$ cat config.mk
export PLATFORM = asap7
export DESIGN_NAME = mash11_dsm_flat
export DESIGN_NICKNAME = d
export VERILOG_FILES = /design/src/rtl/mash11_dsm_if.sv /design/src/rtl/mash11_dsm.sv /design/src/flat_wrapper.sv
export SDC_FILE = /design/constraint.sdc
export NUM_CORES = 1
export LEC_CHECK = 0
export ABC_AREA = 1
export BUFFER_PORTS_ARGS = -buffer_cell BUFx3_ASAP7_75t_R
export CAP_MARGIN = 15
export CORE_MARGIN = 2.5
export CORE_UTILIZATION = 65
export CORNER = WC
export CTS_CLUSTER_DIAMETER = 8
export DETAILED_ROUTE_END_ITERATION = 6
export GPL_ROUTABILITY_DRIVEN = 0
export PLACE_DENSITY = 0.86
export SYNTH_ARGS = -nofsm -noshare
export SYNTH_HDL_FRONTEND = slang
export SYNTH_SLANG_ARGS = --single-unit
$ cat constraint.sdc
# times in ps, capacitances in fF
create_clock -name aclk -period 1460 [get_ports aclk]
set_input_delay 438 -clock aclk [delete_from_list [all_inputs] [get_ports aclk]]
set_output_delay 438 -clock aclk [all_outputs]
set_load 2 [all_outputs]
$ cat src/rtl/mash11_dsm_if.sv
// Stream bundle for mash11_dsm: AXI-Stream style sample input with ready,
// valid-only modulator code output.
interface mash11_dsm_if #(
    parameter int WIDTH  = 16,
    parameter int DAC_BW = 4
);
    logic [WIDTH-1:0]  s_axis_data_tdata;
    logic              s_axis_data_tvalid;
    logic              s_axis_data_tready;
    logic [DAC_BW-1:0] m_axis_data_tdata;
    logic              m_axis_data_tvalid;

    // slave: the modulator side; master: the sample source / code sink side.
    modport slave (
        input  s_axis_data_tdata,
        input  s_axis_data_tvalid,
        output s_axis_data_tready,
        output m_axis_data_tdata,
        output m_axis_data_tvalid
    );

    modport master (
        output s_axis_data_tdata,
        output s_axis_data_tvalid,
        input  s_axis_data_tready,
        input  m_axis_data_tdata,
        input  m_axis_data_tvalid
    );
endinterface

$ cat src/rtl/mash11_dsm.sv
// Second-order MASH 1-1 delta-sigma modulator: WIDTH-bit signed PCM in, signed
// code in -1..+2 out, 1-cycle latency. Define MASH11_DITHER_EN for LFSR carry-in dither.
module mash11_dsm #(
    parameter int WIDTH  = 16,
    parameter int DAC_BW = 4    // must be >= 3 to hold -1..+2
) (
    input  logic            aclk,
    input  logic            arst,
    mash11_dsm_if.slave     io
);

    logic [WIDTH-1:0]  acc1_q, acc1_d;
    logic [WIDTH-1:0]  acc2_q, acc2_d;
    logic              c2_prev_q, c2_prev_d;
    logic [DAC_BW-1:0] code_q, code_d;
    logic              vld_q, vld_d;
    logic              rdy_q;

    logic              accept;
    logic              cin;
    logic [WIDTH-1:0]  u;
    logic [WIDTH:0]    sum1;
    logic [WIDTH:0]    sum2;
    logic [DAC_BW-1:0] y;

    assign accept = io.s_axis_data_tvalid & rdy_q;

    // Flipping the sign bit maps the signed range onto [0, 2^WIDTH).
    assign u = {~io.s_axis_data_tdata[WIDTH-1], io.s_axis_data_tdata[WIDTH-2:0]};

`ifdef MASH11_DITHER_EN
    logic [15:0] lfsr_q, lfsr_d;

    // Galois form of x^16+x^14+x^13+x^11+1, stepped once per accepted sample.
    always_comb begin
        lfsr_d = lfsr_q;
        if (accept) begin
            lfsr_d = lfsr_q[0] ? ((lfsr_q >> 1) ^ 16'hB400) : (lfsr_q >> 1);
        end
    end

    always_ff @(posedge aclk) begin
        if (arst) begin
            lfsr_q <= 16'hACE1;
        end else begin
            lfsr_q <= lfsr_d;
        end
    end

    assign cin = lfsr_q[0];
`else
    assign cin = 1'b0;
`endif

    always_comb begin
        sum1 = {1'b0, acc1_q} + {1'b0, u} + {{WIDTH{1'b0}}, cin};
        sum2 = {1'b0, acc2_q} + {1'b0, sum1[WIDTH-1:0]};
        // c1 + c2 - c2_prev; modular DAC_BW arithmetic yields the signed code directly.
        y    = {{(DAC_BW-1){1'b0}}, sum1[WIDTH]}
             + {{(DAC_BW-1){1'b0}}, sum2[WIDTH]}
             - {{(DAC_BW-1){1'b0}}, c2_prev_q};
    end

    always_comb begin
        acc1_d    = acc1_q;
        acc2_d    = acc2_q;
        c2_prev_d = c2_prev_q;
        code_d    = code_q;
        vld_d     = 1'b0;
        if (accept) begin
            acc1_d    = sum1[WIDTH-1:0];
            acc2_d    = sum2[WIDTH-1:0];
            c2_prev_d = sum2[WIDTH];
            code_d    = y;
            vld_d     = 1'b1;
        end
    end

    always_ff @(posedge aclk) begin
        if (arst) begin
            acc1_q    <= '0;
            acc2_q    <= '0;
            c2_prev_q <= 1'b0;
            code_q    <= '0;
            vld_q     <= 1'b0;
            rdy_q     <= 1'b0;
        end else begin
            acc1_q    <= acc1_d;
            acc2_q    <= acc2_d;
            c2_prev_q <= c2_prev_d;
            code_q    <= code_d;
            vld_q     <= vld_d;
            rdy_q     <= 1'b1;
        end
    end

    assign io.s_axis_data_tready = rdy_q;
    assign io.m_axis_data_tdata  = code_q;
    assign io.m_axis_data_tvalid = vld_q;

endmodule

$ cat src/flat_wrapper.sv
// flat-port wrapper written by rule: the top's interface ports become plain ports
module mash11_dsm_flat 
#(
    parameter int WIDTH  = 16,
    parameter int DAC_BW = 4                                  
)
  (aclk, arst, io_s_axis_data_tdata, io_s_axis_data_tvalid, io_s_axis_data_tready, io_m_axis_data_tdata, io_m_axis_data_tvalid);
  mash11_dsm_if #(.WIDTH(WIDTH), .DAC_BW(DAC_BW)) io_i ();
  input  logic aclk;
  input  logic arst;
  input wire logic [$bits(io_i.s_axis_data_tdata)-1:0] io_s_axis_data_tdata;
  input wire logic [$bits(io_i.s_axis_data_tvalid)-1:0] io_s_axis_data_tvalid;
  output wire logic [$bits(io_i.s_axis_data_tready)-1:0] io_s_axis_data_tready;
  output wire logic [$bits(io_i.m_axis_data_tdata)-1:0] io_m_axis_data_tdata;
  output wire logic [$bits(io_i.m_axis_data_tvalid)-1:0] io_m_axis_data_tvalid;
  assign io_i.s_axis_data_tdata = io_s_axis_data_tdata;
  assign io_i.s_axis_data_tvalid = io_s_axis_data_tvalid;
  assign io_s_axis_data_tready = io_i.s_axis_data_tready;
  assign io_m_axis_data_tdata = io_i.m_axis_data_tdata;
  assign io_m_axis_data_tvalid = io_i.m_axis_data_tvalid;
  mash11_dsm #(.WIDTH(WIDTH), .DAC_BW(DAC_BW)) u_core (.aclk(aclk), .arst(arst), .io(io_i));
endmodule
==> metrics <==
outcome completed; Clock Path Buffers 2; Reg clk slew, reported paths 64 ps; GR Layer Usage M3 0.137; Buf/Inv on CP 4; number of setup buffers added after CTS 0; GR peak layer M3; Tot GR Track Use 0.0618; CTS tree built; Die Y 14.2 um; first-pass GRT wire length 1650 um; CTS resizes 0; fraction of registers with async set or reset after synthesis 0; Clk pwr share 0.145; most used flip-flop cell after synthesis DFFHQNx1; CP Data Arrival Time 1093 ps; Hold Fails Final Rpt 0; CP top delay family adder cells; first-pass detailed-route iteration total 4; Hold Buf Count CTS 0; CTS Buf Count 5; Net Sw Frac 0.428; CORE AREA 81.3 um^2; Slew HR 0.234; CP cell instances BUFx3, NAND2x1, INVx1, FAx1, FAx1, FAx1, INVx1, FAx1, INVx1, AO21x1, OAI21x1, OAI21x1, NAND2x2, NOR2x1, NAND2x1, NAND3x1, NAND2x1, AOI21x1, AOI21x1; Largest stage delay, worst path 102 ps; post-synth net total 507; layout cell share with drive strength beyond 1 0.255; adder-cell share of the synthesized area 0.0245; final number of setup-violating endpoints 0; Worst EP required 1520 ps; number of buffers added on ports 24; Power Total 89.5 uW; Post-Synthesis Cells 484; synthesized-area fraction occupied by and/or/nand/nor cells 0.250; Routed Antenna Nets 0; synthesized flop and latch total 38; Nets 521; vias in the first global route 3632; Starting Density 0.675; FMAX 0.968 GHz; worst-margin pin slew 245 ps; Clock Skews 9.48 ps; Fin Setup TNS 0 ps; critical setup path kind input port to flop; Final Max Tran Viols 0; M3 wire length 521 um; H-Tree Depth 2; Starting DRT DRC Count 54; final worst-path cycle share 0.707; peak supply drop 0.460 mV; Slowest-stage cell, CP FAx1; row cnt 33; post-route DRC violation count 0; largest family of logic cells by synthesized area compound AO/OA/AOI/OAI gates; area of the mapped netlist 54.9 um^2; Yosys cell types 30; wl on M2 364 um; Clock Latency Late Sink 86 ps; leakage 0.631 uW; DP HPWL 810 um; P_sw 38.4 uW; Die ar. 201 um^2; Crit. End Element flop; post-synthesis compound-gate area fraction 0.328; crit path launch type input port; Via density 6.61; grt M4 use 0.0197; Syn. warnings 1; Power Dens Cells 1540 mW/mm^2; Die X 14.2 um; Top Ports 25; Internal 50.5 uW; Num Clock Sinks 38; RSZ-0062 raised after global routing false; worst hold slack 77.5 ps; maxcap violations 0; routed vias 3732; remaining global-route overflow 0; sequential share of the synthesized area 0.202; area delta synth->final 6.09%; antenna cell count 0; pin count of the biggest net entering global routing 40; GR Util M2 0.130; Hold Path Class flop to flop; M4 routed WL 81 um; Routed WL 980 um; root buf cell BUFx2; combinational share of power 0.533; critical path's most frequent cell FAx1; DR WL/cell 1.73 um; Syn Area/Cell 0.113 um^2; crit-path max FO 3; post-synthesis xor/xnor area fraction 0.103; Tmin final 1033 ps; sequential power share 0.322
==> placed cells by master (no fill, tap or decap), types with 10 or more instances in the layout <==
cell type  synthesis  layout
AO21x1            32      32
DFFHQNx1          38      38
XNOR2x2           10      10
NOR2x1            46      46
NAND2x1           52      52
OA21x2            21      21
XOR2x2            24      24
AOI21x1           62      62
INVx1             78      77
BUFx3              0      24
OAI21x1           40      40
==> power groups by stage <==
stage	clock (uW)	combinational (uW)	sequential, uW
after floorplan	0	42.8	29.5
after global placement	0	47.0	29.8
after detailed placement	0	47.5	29.8
after CTS	13.2	47.7	28.9
after global routing	13.9	50.0	29.0
final	12.9	47.7	28.9
==> cells in the mapped netlist, drive strengths merged (5+ instances only) <==
| library cell | n | area share |
|---|---|---|
| OAI21 | 40 | 0.085 |
| OA211 | 5 | 0.011 |
| AND2 | 8 | 0.013 |
| NAND2 | 59 | 0.10 |
| BUF | 17 | 0.024 |
| NOR2 | 50 | 0.084 |
| AO21 | 32 | 0.051 |
| XNOR2 | 10 | 0.029 |
| AOI21 | 62 | 0.13 |
| DFFHQN | 38 | 0.20 |
| NAND3 | 8 | 0.026 |
| XOR2 | 25 | 0.073 |
| OA21 | 21 | 0.039 |
| INV | 84 | 0.069 |
==> routing by layer <==
metal / up-vias / part of all wire
M5: 0 / 0.013
M3: 150 / 0.53
M2: 1999 / 0.37
M1: 1563 / -
M7: - / 0
M4: 20 / 0.083
M6: 0 / 0
==> worst reg2reg max path: stages (launching register included) <==
cell and delay, ps:
DFFHQNx1 103, INVx1 34, NAND2x1 25, INVx1 24
FAx1 104, FAx1 56, FAx1 44, INVx1 36
FAx1 37, INVx1 28, AO21x1 37, OAI21x1 27
OAI21x1 34, NAND2x2 32, NOR2x1 23, NAND2x1 24
NAND3x1 29, NAND2x1 26, AOI21x1 18, AOI21x1 24
==> stage by stage <==
step | util | setup WS (ps) | std cells | cell area [um^2]
final | 0.716 | 427 | 565 | 58.2
after global routing | 0.716 | 401 | 565 | 58.2
after CTS | 0.716 | 430 | 565 | 58.2
after detailed placement | 0.708 | 341 | 557 | 57.6
after global placement | 0.708 | 355 | 557 | 57.6
after floorplan | - | 411 | 484 | 54.9
==> flip-flops by register name, indices dropped and copies added (netlist names) <==
register / flops
u_core.c2_prev_q: 1
u_core.io.m_axis_data_tdata: 3
u_core.io.m_axis_data_tvalid: 1
u_core.acc1_q: 16
u_core.io.s_axis_data_tready: 1
u_core.acc2_q: 16
==> area by class of cell <==
class	count	area, um^2
multi-input combinational	345	38.7
fill	427	23.1
sequential	38	11.1
inverter	84	3.79
timing repair buffer	24	2.10
tap	66	1.92
clock buffer	5	0.365
clock inverter	3	0.248
==> kinds of logic (layout without fill, tap and decap cells) <==
family                   count (synthesis)  in the layout
adder cells (fa/ha/maj)                  8              8
buffers and inverters                  101            116
AND/OR/NAND/NOR                        138            138
AO/OA/AOI/OAI                          164            164
flip-flops                              38             38
XOR/XNOR                                35             35
==> worst paths after layout <==
check | startpoint | endpoint | slack, ps | cells after the start
worst max-delay path | io_s_axis_data_tdata[0] | u_core.io.m_axis_data_tdata[0] | 427 | 19
worst min-delay path | u_core.acc2_q[2] | u_core.acc2_q[2] | 78 | 1
worst max register to register | u_core.acc1_q[0] | u_core.io.m_axis_data_tdata[0] | 680 | 19
worst min register to register | u_core.acc2_q[2] | u_core.acc2_q[2] | 78 | 1
(Power assumes the default switching activity.)
